### config.mk
export PLATFORM = asap7
export DESIGN_NAME = axis_nibble_tx
export DESIGN_NICKNAME = d
export VERILOG_FILES = /design/src/rtl/axis_nibble_tx.sv
export SDC_FILE = /design/constraint.sdc
export NUM_CORES = 1
export LEC_CHECK = 0
export CORE_MARGIN = 1
export CORE_UTILIZATION = 30
export CORNER = BC
export CTS_CLUSTER_SIZE = 20
export DETAILED_ROUTE_END_ITERATION = 6
export DONT_BUFFER_PORTS = 1
export GPL_ROUTABILITY_DRIVEN = 1
export PLACE_DENSITY_LB_ADDON = 0.12
export SKIP_LAST_GASP = 1
export SYNTH_ARGS = -nofsm -noshare
export SYNTH_HDL_FRONTEND = slang
export SYNTH_SLANG_ARGS = --single-unit
export TNS_END_PERCENT = 30
### constraint.sdc
# times in ps, capacitances in fF
create_clock -name clk_i -period 200 [get_ports clk_i]
set_clock_uncertainty 20 [all_clocks]
set_input_delay 20 -clock clk_i [delete_from_list [all_inputs] [get_ports clk_i]]
set_output_delay 20 -clock clk_i [all_outputs]
set_load 2 [all_outputs]
### src/rtl/axis_nibble_tx.sv
// rtl/axis_nibble_tx.sv - host word to 4-bit stream serializer with one-word holding buffer
// Optional build macro: AXIS_NIBBLE_TX_MSB_FIRST_EN (send the most significant nibble first).
module axis_nibble_tx #(
  parameter int BEATS = 4
) (
  input  logic                 clk_i,
  input  logic                 arstn_i,
  input  logic                 load_valid_i,
  output logic                 load_ready_o,
  input  logic [4*BEATS-1:0]   load_data_i,
  output logic                 tvalid_o,
  input  logic                 tready_i,
  output logic [3:0]           tdata_o,
  output logic                 tlast_o,
  output logic [7:0]           words_o
);

  localparam int W  = 4 * BEATS;
  localparam int CW = (BEATS > 1) ? $clog2(BEATS) : 1;
  localparam logic [CW-1:0] LAST_BEAT = CW'(BEATS - 1);

  localparam logic [0:0] S_IDLE = 1'b0;
  localparam logic [0:0] S_SEND = 1'b1;

  logic [0:0]    state_q, state_d;
  logic [W-1:0]  active_q, active_d;
  logic [CW-1:0] beat_q, beat_d;
  logic [W-1:0]  hold_q, hold_d;
  logic          hold_full_q, hold_full_d;
  logic          load_ready_q;
  logic [7:0]    words_q, words_d;

  logic          load_hs;
  logic          beat_hs;
  logic          last_hs;
  logic [W-1:0]  active_shifted;
  logic [3:0]    cur_nibble;

  // Nibble order: the active word is shifted so the next beat always sits at one end.
`ifdef AXIS_NIBBLE_TX_MSB_FIRST_EN
  assign cur_nibble     = active_q[W-1 -: 4];
  assign active_shifted = {active_q[W-5:0], 4'h0};
`else
  assign cur_nibble     = active_q[3:0];
  assign active_shifted = {4'h0, active_q[W-1:4]};
`endif

  assign tvalid_o     = (state_q == S_SEND);
  assign tlast_o      = tvalid_o && (beat_q == LAST_BEAT);
  assign tdata_o      = tvalid_o ? cur_nibble : 4'h0;
  assign load_ready_o = load_ready_q;
  assign words_o      = words_q;

  assign load_hs = load_valid_i && load_ready_q;
  assign beat_hs = tvalid_o && tready_i;
  assign last_hs = beat_hs && (beat_q == LAST_BEAT);

  // Next-state: load into active when idle or on the final beat, otherwise into hold.
  always_comb begin
    state_d     = state_q;
    active_d    = active_q;
    beat_d      = beat_q;
    hold_d      = hold_q;
    hold_full_d = hold_full_q;
    words_d     = words_q;

    if (state_q == S_IDLE) begin
      if (load_hs) begin
        active_d = load_data_i;
        beat_d   = '0;
        state_d  = S_SEND;
      end
    end else begin
      if (last_hs) begin
        words_d = words_q + 8'd1;
        beat_d  = '0;
        if (hold_full_q) begin
          // Held word follows with no bubble; a simultaneous load refills hold.
          active_d = hold_q;
          if (load_hs) begin
            hold_d = load_data_i;
          end else begin
            hold_full_d = 1'b0;
          end
        end else if (load_hs) begin
          active_d = load_data_i;
        end else begin
          state_d = S_IDLE;
        end
      end else begin
        if (beat_hs) begin
          active_d = active_shifted;
          beat_d   = beat_q + 1'b1;
        end
        if (load_hs) begin
          hold_d      = load_data_i;
          hold_full_d = 1'b1;
        end
      end
    end
  end

  // State registers; reset discards both the active and the held word.
  always_ff @(posedge clk_i) begin
    if (!arstn_i) begin
      state_q      <= S_IDLE;
      active_q     <= '0;
      beat_q       <= '0;
      hold_q       <= '0;
      hold_full_q  <= 1'b0;
      load_ready_q <= 1'b0;
      words_q      <= 8'd0;
    end else begin
      state_q      <= state_d;
      active_q     <= active_d;
      beat_q       <= beat_d;
      hold_q       <= hold_d;
      hold_full_q  <= hold_full_d;
      load_ready_q <= !hold_full_d;
      words_q      <= words_d;
    end
  end

endmodule

# Word-level counts from Yosys, hierarchy flattened
# Index checks and enable logic that the tools add are counted.
dict set report classes {
  n_addsub 2
  n_eq_ne 3
  mux 21
  reduce_logical 9
}
# operator n
set ops {}
lappend ops {{$mux W16} 8}
lappend ops {{$add A8 B1 Y8 const B} 1}
lappend ops {{$mux W1} 8}
lappend ops {{$mux W2} 4}
lappend ops {{$reduce_and A2 Y1} 3}
lappend ops {{$logic_and A1 B1 Y1} 4}
lappend ops {{$mux W4} 1}
lappend ops {{$ne A3 B1 Y1 const B} 1}
lappend ops {{$add A2 B1 Y2 const B} 1}
lappend ops {{$eq A2 B2 Y1 const B} 1}
lappend ops {{$ne A2 B2 Y1 const B} 1}
lappend ops {{$reduce_bool A2 Y1} 1}
lappend ops {{$logic_not A1 Y1} 1}
dict set report word_totals {
  reg_bits 45
  output_inout_bits 15
  wordCells 42
}

# Logic depth before layout (Yosys ltp)
# Gate-level depths: netlist of run 1.
dict set report logic_depth {
  word_depth 6
  ltp_mapped 6
}

# Least setup slack after synthesis of run 1
# Ideal clock, no wire load.
dict set report synth_timing {
  kind {register to register}
  startpoint {register beat_q[0]}
  endpoint {register active_q[7]}
  arrival_time_ps 162.2
  required_ps 164.8
  slack_ps 2.6
  path_stages_with_launch 6
  n_path_buf 1
  synth_period_minus_slack_ps 197.4
  cell_sequence {DFFHQNx1 > NOR2x2 > OR3x1 > BUFx2 > OAI22x1 > OA31x2}
}
dict set report synth_between {
  elab_chain_cells 4
}
# item line
set synth_lines {}
lappend synth_lines {{start: declaration} 27} ;# logic [CW-1:0] beat_q, beat_d;
lappend synth_lines {{start signal: assignment} 116} ;# beat_q <= beat_d;
lappend synth_lines {{$eq A2 B2 Y1 (*)} 56} ;# assign last_hs = beat_hs && (beat_q == LAST_BEAT);
lappend synth_lines {{$logic_and A1 B1 Y1 (*)} 56}
lappend synth_lines {{$mux W16} 74} ;# if (last_hs) begin
lappend synth_lines {{$mux W16} 67} ;# if (state_q == S_IDLE) begin
lappend synth_lines {{end signal: assignment} 115} ;# active_q <= active_d;
lappend synth_lines {{end: declaration} 26} ;# logic [W-1:0] active_q, active_d;
# Mark *: on every way between the ends. The rest lies on a longest branch, timed or not.
# A chain may end at the register's enable or synchronous reset.

# Worst setup path in the final report of run 1
dict set report layout_timing {
  startpoint {register beat_q[0]}
  endpoint {register active_q[5]}
}
# The elaborated chain is that of the path after synthesis.

==> results.tsv, run 1 <==
metric	value	unit
Rows	39	
Die X	12.8	um
Routed WL	795	um
#FFs+latches synth	45	
worst vdd ir	0.00455	V
Final Non-Filler Cells	398	
Sw Ratio	26.3	%
CTS tree	built	
total design power	0.000744	W
Die Height	12.8	um
Logic pwr share	18.4	%
period utilization	96.7	%
core area	114	um^2
Sequential Power Share	50.2	%
Setup CP Type	flip-flop to flip-flop	
worst r2r dst	active_q[5]$_SDFFE_PN0P_	
proportion of layout cells with a drive suffix above 1	50.0	%
top-area cell type share of the netlist area	37.3	%
Psw	0.000196	W
worst skew pair latency	43	ps
RR Startpoint	beat_q[0]$_SDFFE_PN0P_	
Synth warnings	1	
syn_area_per_cell	0.135	um^2
Finish-stage setup viols	0	
antenna-violating nets left	0	
Pwr Density	17400	mW/mm^2
initial core utilization	31.0	%
largest net degree at the start of global routing	46	
Avg WL per Cell	2.00	um
first-pass GRT wire length	1270	um
Cell Chain, Critical Path	NOR2x2 -> AO21x2 -> BUFx6f -> OA211x2 -> BUFx2 -> OA31x2	
CTS Buffer Depth	2	
max_cap viols	0	
# clock sinks	45	
diode count	0	
cts bufs inserted	5	
placed cell count	335	
clk slew on worst S/H paths	20	ps
startpoint types	flip-flop	
syn_nets	281	
gr ovfl total	0	
Mapped Cells	261	
area leader, netlist	DFFHQNx1	
vias after detailed routing	2635	
Leak	25.9	nW
Pint	0.000548	W
Top delay family on crit path	compound AO/OA/AOI/OAI gates	
hold endpoint	active_q[11]$_SDFFE_PN0P_	
RSZ-0062 raised after global routing	false	
CP endpoint kind	flip-flop	
Fmax	5170	MHz
Vias/cell	6.62	
critical path peak fanout	16	
hold path start	load_data_i[11]	
CP Data Required Time	222	ps
Hold Fails Final Rpt	0	
max-slew violation count	0	
io pins	35	
Final Critical Period	193	ps
CP Buf/Inv Count	2	
drt pass-1 iters	4	
Layout area overhead	21.1	%
Worst Hold Class	input port to flip-flop	
hpwl dp	519	um
status	complete, no violations	
depth of the CTS H-tree	2	
Crit path depth	6	
Worst Tran Pin Value	115	ps
GRT Util Overall	6.06	%
CP max stage delay	48	ps
sequential cell area fraction in the yosys report	37.3	%
placed instance area	37.6	um^2
post-CTS setup buffers	0	
Placer Congestion	0.517	
R2R Setup Slk	7	ps
Final nets	339	
Arr. time, crit path	216	ps
post-synthesis cell type count	33	
fin area	42.6	um^2
clock power share	31.4	%
root buffer cell	BUFx4	
vias in the first global route	2532	
hold path cells	3	
Critical Path Slowest Stage Cell	DFFHQNx1	
synth top area cells	DFFHQNx1 (37%), OA211x2 (8.9%), OA31x2 (6.8%)	
Starting DRT DRC Count	57	
relative max-transition margin	64.2	%
# DRC	0	
R2R depth	6	
PortBufs	0	
Die ar.	165	um^2
mapped cell area	35.2	um^2
setup_tns	0	ps
-- Yosys cell counts --
cell type / instances
OA33x2: 1
NAND2x1: 4
OR5x1: 3
OA31x2: 11
AND4x1: 2
AND2x4: 1
INVx2: 1
INVx1: 31
BUFx3: 5
OR2x2: 3
AO21x1: 8
OR4x2: 2
AO31x2: 2
AND2x2: 19
AO21x2: 2
XNOR2x2: 2
OR3x1: 19
AND3x1: 7
DFFHQNx1: 45
INVx3: 1
NOR2x1: 7
OAI22x1: 16
BUFx2: 14
OA222x2: 1
OA21x2: 5
OR3x4: 1
OA211x2: 27
OAI21x1: 11
AOI21x1: 2
AO32x1: 4
NOR2x2: 1
AND5x1: 2
BUFx6f: 1
-- power by group through the flow --
stage | clock [W] | sequential [W] | combinational (W)
finish | 0.000233 | 0.000374 | 0.000137
global route | 0.000249 | 0.000375 | 0.000144
CTS | 0.000239 | 0.000374 | 0.000138
detailed placement | 0 | 0.000387 | 0.000101
global placement | 0 | 0.000387 | 0.000100
floorplan | 0 | 0.000386 | 0.0000929
-- final cells by class --
cell class | instances | area (um^2)
Tap cell | 78 | 2.27
Sequential cell | 45 | 13.1
Inverter | 33 | 1.49
Timing Repair Buffer | 71 | 5.76
Multi-Input combinational cell | 163 | 19.0
Clock buffer | 8 | 0.977
Fill cell | 594 | 71.1
-- cell usage in the layout (no fill, tap or decap) --
cell	n
AND2x2	19
AND2x4	1
AND3x1	7
AND4x1	2
AND5x1	2
AO21x1	8
AO21x2	2
AO31x2	2
AO32x1	4
AOI21x1	2
BUFx12	1
BUFx2	55
BUFx3	10
BUFx4	5
BUFx4f	2
BUFx6f	6
DFFHQNx1	44
DFFHQNx2	1
INVx1	31
INVx2	1
INVx3	1
NAND2x1	4
NOR2x1	7
NOR2x2	1
OA211x2	27
OA21x2	5
OA222x2	1
OA31x2	11
OA33x2	1
OAI21x1	11
OAI22x1	16
OR2x2	3
OR3x1	19
OR3x4	1
OR4x2	2
OR5x1	3
XNOR2x2	2
-- metal layers --
| layer | routed length [um] | GRT usage, % |
|---|---|---|
| M7 | 0 | 0 |
| M4 | 47 | 1.85 |
| M6 | 0 | 0 |
| M5 | 20 | 1.35 |
| M3 | 379 | 12.1 |
| M2 | 348 | 14.2 |
-- worst max path at each step --
| stage | start | endpoint | slack (ps) |
|---|---|---|---|
| 2_1_floorplan | beat_q[0]$_SDFFE_PN0P_ | active_q[7]$_SDFFE_PN0P_ | 3 |
| 3_3_place_gp | beat_q[1]$_SDFFE_PN0P_ | words_o[7]$_SDFFE_PN0P_ | 9 |
| 3_5_place_dp | beat_q[1]$_SDFFE_PN0P_ | words_o[7]$_SDFFE_PN0P_ | 9 |
| 6_report | beat_q[0]$_SDFFE_PN0P_ | active_q[5]$_SDFFE_PN0P_ | 7 |
| 4_1_cts | beat_q[1]$_SDFFE_PN0P_ | active_q[7]$_SDFFE_PN0P_ | 5 |
| 5_1_grt | beat_q[1]$_SDFFE_PN0P_ | active_q[12]$_SDFFE_PN0P_ | 2 |
-- flip-flops by register name, indices dropped and copies added, names as in the netlist --
name / cells
hold_full_q: 1
words_o: 8
active_q: 16
load_ready_o: 1
beat_q: 2
hold_q: 16
tvalid_o: 1
-- stage by stage --
stage,utilization [%],setup WS (ps),hold slack [ps]
2_1_floorplan,-,2.62,11.9
4_1_cts,37.5,4.52,0.205
3_3_place_gp,33.1,9.41,6.12
3_5_place_dp,33.1,8.51,4.88
5_1_grt,37.5,1.83,1.06
6_report,37.5,6.67,1.53
-- what timing repair did --
item                                    CTS  global route
endpoints found under the hold margin    45             0
hold buffers                             55             0
endpoints found under the setup margin    0             6
gates resized for setup                   0             1
-- tightest hold or removal path, delay by kind of cell --
family	cells	cell delay, ps
simple gates	1	9
compound gates	2	35
-- cell families after synthesis --
| family | after synthesis | share of synthesized area (%) |
|---|---|---|
| buffers and inverters | 53 | 8.78 |
| DFF | 45 | 37.3 |
| and+or+nand+nor | 71 | 18.8 |
| AOI/OAI and AO/OA | 90 | 34.3 |
| xor gates and xnor gates | 2 | 0.911 |
(Power assumes the default switching activity.)
==> run 2: changes to the inputs <==
--- a/config.mk
+++ b/config.mk
@@ -12,7 +12,9 @@
 export DETAILED_ROUTE_END_ITERATION = 6
 export DONT_BUFFER_PORTS = 1
 export GPL_ROUTABILITY_DRIVEN = 1
+export MAX_ROUTING_LAYER = M5
 export PLACE_DENSITY_LB_ADDON = 0.12
+export SETUP_SLACK_MARGIN = 20.0
 export SKIP_LAST_GASP = 1
 export SYNTH_ARGS = -nofsm -noshare
 export SYNTH_HDL_FRONTEND = slang
==> results.tsv, run 2 (same netlist as run 1, synthesis figures left out) <==
metric	value	unit
Final Non-Filler Cells	398	
R2R depth	4	
Rows	39	
# DRC	0	
Critical Path Slowest Stage Cell	DFFHQNx2	
diode count	0	
RR Startpoint	tvalid_o$_SDFF_PN0_	
root buffer cell	BUFx4	
vias after detailed routing	2678	
hold endpoint	active_q[15]$_SDFFE_PN0P_	
Final nets	340	
first-pass GRT wire length	1280	um
core area	114	um^2
period utilization	94.2	%
placed cell count	332	
relative max-transition margin	62.3	%
CTS tree	built	
antenna-violating nets left	0	
PortBufs	0	
setup_tns	0	ps
startpoint types	flip-flop	
hold path start	tready_i	
Routed WL	839	um
max_cap viols	0	
hpwl dp	504	um
worst skew pair latency	44	ps
proportion of layout cells with a drive suffix above 1	50.9	%
Final Critical Period	188	ps
RSZ-0062 raised after global routing	true	
hold path cells	4	
worst vdd ir	0.00672	V
depth of the CTS H-tree	2	
CP most frequent cell	OR5x1	
Starting DRT DRC Count	42	
CP Data Required Time	223	ps
Vias/cell	6.73	
critical path peak fanout	5	
GRT Util Overall	8.26	%
clk slew on worst S/H paths	19	ps
CP max stage delay	53	ps
gr ovfl total	0	
R2R Setup Slk	12	ps
Finish-stage setup viols	0	
status	complete, no violations	
Fmax	5310	MHz
Placer Congestion	0.528	
Die Height	12.8	um
Die X	12.8	um
CTS Buffer Depth	2	
initial core utilization	31.0	%
most common cell after layout, fill and taps aside	BUFx2	
Layout area overhead	22.9	%
final core utilization	38.1	%
vias in the first global route	2479	
Pwr Density	16200	mW/mm^2
final hold slack	2.50	ps
fill cell count	565	
Hold Fails Final Rpt	0	
# clock sinks	45	
Worst Hold Class	input port to flip-flop	
cts bufs inserted	5	
Leak	27.1	nW
CP endpoint kind	flip-flop	
largest net degree at the start of global routing	45	
commonest non-fill, non-tap cells in the layout	BUFx2 (51), DFFHQNx1 (43), INVx1 (31)	
Arr. time, crit path	211	ps
Cell Chain, Critical Path	BUFx3 -> OR5x1 -> OR5x1 -> AO21x2	
io pins	35	
Setup CP Type	flip-flop to flip-flop	
Worst Tran Pin Value	121	ps
Avg WL per Cell	2.11	um
Die ar.	165	um^2
worst r2r dst	words_o[7]$_SDFFE_PN0P_	
max-slew violation count	0	
drt pass-1 iters	2	
==> run 2: worst max-delay path, delay by kind of cell (launching register included) <==
family / cells / cell delay (ps)
and+or+nand+nor: 2 / 77
DFF: 1 / 53
AOI/OAI and AO/OA: 1 / 19
buffers and inverters: 1 / 18
==> run 2: area by class of cell <==
cell class                      count  area, um^2  share of cell area [%]
Multi-Input combinational cell    164        19.7                    45.6
Tap cell                           78        2.27                    5.26
Clock buffer                        7       0.700                    1.62
Timing Repair Buffer               71        5.92                    13.7
Inverter                           33        1.49                    3.44
Sequential cell                    45        13.2                    30.4
==> run 2: per-stage QoR <==
step	cell area (um^2)	total power, W	setup WS [ps]
4_1_cts	42.8	0.000703	10.5
3_3_place_gp	37.8	0.000485	6.27
3_5_place_dp	37.8	0.000485	5.14
5_1_grt	43.3	0.000723	9.79
2_1_floorplan	36.0	0.000482	9.31
6_report	43.3	0.000701	11.6
==> run 2: repair_timing <==
item                                    4_1_cts  5_1_grt
resized for setup                             6        5
endpoints found under the setup margin       38       45
pin swaps                                     5        8
gates cloned                                  1        2
setup buffers                                 5        2
hold endpoints to repair                     45        0
hold buffers                                 49        0
==> run 2: worst max-delay path by stage <==
stage                      startpoint                      end  depth (start not counted)
6_report          tvalid_o$_SDFF_PN0_  words_o[7]$_SDFFE_PN0P_                          4
5_1_grt           tvalid_o$_SDFF_PN0_  words_o[7]$_SDFFE_PN0P_                          4
4_1_cts        beat_q[0]$_SDFFE_PN0P_  words_o[7]$_SDFFE_PN0P_                          4
3_5_place_dp   beat_q[1]$_SDFFE_PN0P_  words_o[7]$_SDFFE_PN0P_                          4
3_3_place_gp   beat_q[1]$_SDFFE_PN0P_  words_o[7]$_SDFFE_PN0P_                          4
2_1_floorplan  beat_q[0]$_SDFFE_PN0P_  words_o[7]$_SDFFE_PN0P_                          4
==> run 2: report_power, final <==
group          switching [W]  total (W)  internal (W)
Clock               0.000113   0.000192     0.0000788
Combinational      0.0000659   0.000134     0.0000684
Sequential         0.0000164   0.000375      0.000359
==> run 2: metal layers <==
metal	vias to the layer above	global-route usage, %	wire, um
M7	-	-	0
M6	0	-	0
M5	0	1.71	24
M4	28	2.57	50
M3	103	12.4	405
M2	1490	14.3	359
M1	1057	-	-
==> run 3: changes to the inputs <==
--- a/config.mk
+++ b/config.mk
@@ -5,6 +5,8 @@
 export SDC_FILE = /design/constraint.sdc
 export NUM_CORES = 1
 export LEC_CHECK = 0
+export CELL_PAD_IN_SITES_DETAIL_PLACEMENT = 0
+export CELL_PAD_IN_SITES_GLOBAL_PLACEMENT = 1
 export CORE_MARGIN = 1
 export CORE_UTILIZATION = 30
 export CORNER = BC
==> results.tsv, run 3 (same netlist as run 1, synthesis figures left out) <==
metric	value	unit
placed cell count	333	
PortBufs	0	
Final nets	309	
CTS tree	built	
# DRC	0	
worst skew pair latency	45	ps
Worst Tran Pin Value	90.9	ps
Layout area overhead	17.8	%
hpwl dp	511	um
relative max-transition margin	71.6	%
Placer Congestion	0.549	
vias after detailed routing	2512	
Starting DRT DRC Count	68	
initial core utilization	31.0	%
max-slew violation count	0	
drt pass-1 iters	4	
Die X	12.8	um
critical path peak fanout	32	
vias in the first global route	2376	
period utilization	91.5	%
worst vdd ir	0.00551	V
Rows	39	
GRT Util Overall	8.20	%
M3 routed WL	370	um
Leak	26.3	nW
core area	114	um^2
M2 Wirelength	378	um
Avg WL per Cell	2.27	um
CTS Buffer Depth	2	
Pwr Density	17100	mW/mm^2
failing checks	negative hold slack	
root buffer cell	BUFx4	
setup_tns	0	ps
clk slew on worst S/H paths	20	ps
RSZ-0062 raised after global routing	true	
Vias/cell	6.83	
status	finished with violations	
# clock sinks	45	
Final Critical Period	183	ps
most common cell after layout, fill and taps aside	DFFHQNx1	
cts bufs inserted	5	
Finish-stage setup viols	0	
CP endpoint kind	flip-flop	
Routed WL	835	um
diode count	0	
Hold Fails Final Rpt	42	
antenna-violating nets left	0	
final hold slack	-43.5	ps
Fmax	5460	MHz
M4 WL	51	um
CP Data Required Time	223	ps
largest net degree at the start of global routing	46	
commonest non-fill, non-tap cells in the layout	DFFHQNx1 (44), INVx1 (31), OA211x2 (27)	
startpoint types	flip-flop	
Worst Hold Class	input port to flip-flop	
Final Non-Filler Cells	368	
gr ovfl total	0	
Arr. time, crit path	206	ps
io pins	35	
Die Height	12.8	um
depth of the CTS H-tree	2	
Die ar.	165	um^2
Setup CP Type	flip-flop to flip-flop	
max_cap viols	0	
first-pass GRT wire length	1270	um
proportion of layout cells with a drive suffix above 1	45.5	%
## run 3: cell count changes in the layout (fill, tap and decap cells not counted), sizes merged
cell	delta
INV	+2
BUF	-32
## run 3: routing by layer
metal  global-route usage, %  share of wire [%]
M7                         -                  0
M6                         -                  0
M5                      2.56                4.1
M4                      2.19                6.1
M3                      11.3                 44
M2                      15.0                 45
## run 3: worst paths after layout
check / end / slack [ps] / depth (start not counted) / start
setup / recovery: active_q[9]$_SDFFE_PN0P_ / 17 / 5 / beat_q[1]$_SDFFE_PN0P_
hold / removal: words_o[6]$_SDFFE_PN0P_ / -43 / 1 / arstn_i
setup reg to reg: active_q[9]$_SDFFE_PN0P_ / 17 / 5 / beat_q[1]$_SDFFE_PN0P_
hold reg to reg: active_q[10]$_SDFFE_PN0P_ / 28 / 2 / hold_q[10]$_SDFFE_PN0P_
## run 3: layout make-up
type,instances,area [um^2]
clock buffer,6,0.744
clock inverter,2,0.146
fill,580,72.2
inverter,33,1.49
multi-input combinational,164,19.9
sequential,45,13.1
tap,78,2.27
timing repair buffer,40,3.83
## run 3: what timing repair did
item,CTS,global route
hold buffers,15,4
resized for setup,3,6
pin swaps,4,4
setup buffers,6,0
endpoints found under the setup margin,37,36
cloned,1,1
hold endpoints to repair,45,42
## run 3: critical path: stages (launching register included)
cell,delay [ps]
DFFHQNx1,48
NOR2x2,19
AO21x2,25
BUFx12f,18
OA211x2,30
OA31x2,17
## run 3: report_power, final
| group | internal, W | leakage, nW | switching [W] |
|---|---|---|---|
| Sequential | 0.000358 | 7.41 | 0.0000158 |
| Combinational | 0.0000571 | 18.2 | 0.0000560 |
| Clock | 0.0000992 | 0.707 | 0.000123 |
## run 3: through the flow
stage | utilization [%] | total power (W) | hold slack [ps] | worst slack [ps] | area (um^2)
detailed placement | 33.4 | 0.000487 | 3.82 | 7.17 | 38.0
global placement | 33.4 | 0.000487 | 3.23 | 8.71 | 38.0
CTS | 36.0 | 0.000712 | -45.4 | 16.5 | 40.9
floorplan | - | 0.000482 | 11.9 | 9.31 | 36.0
global route | 36.5 | 0.000728 | -43.0 | 12.7 | 41.5
finish | 36.5 | 0.000709 | -43.5 | 17.0 | 41.5
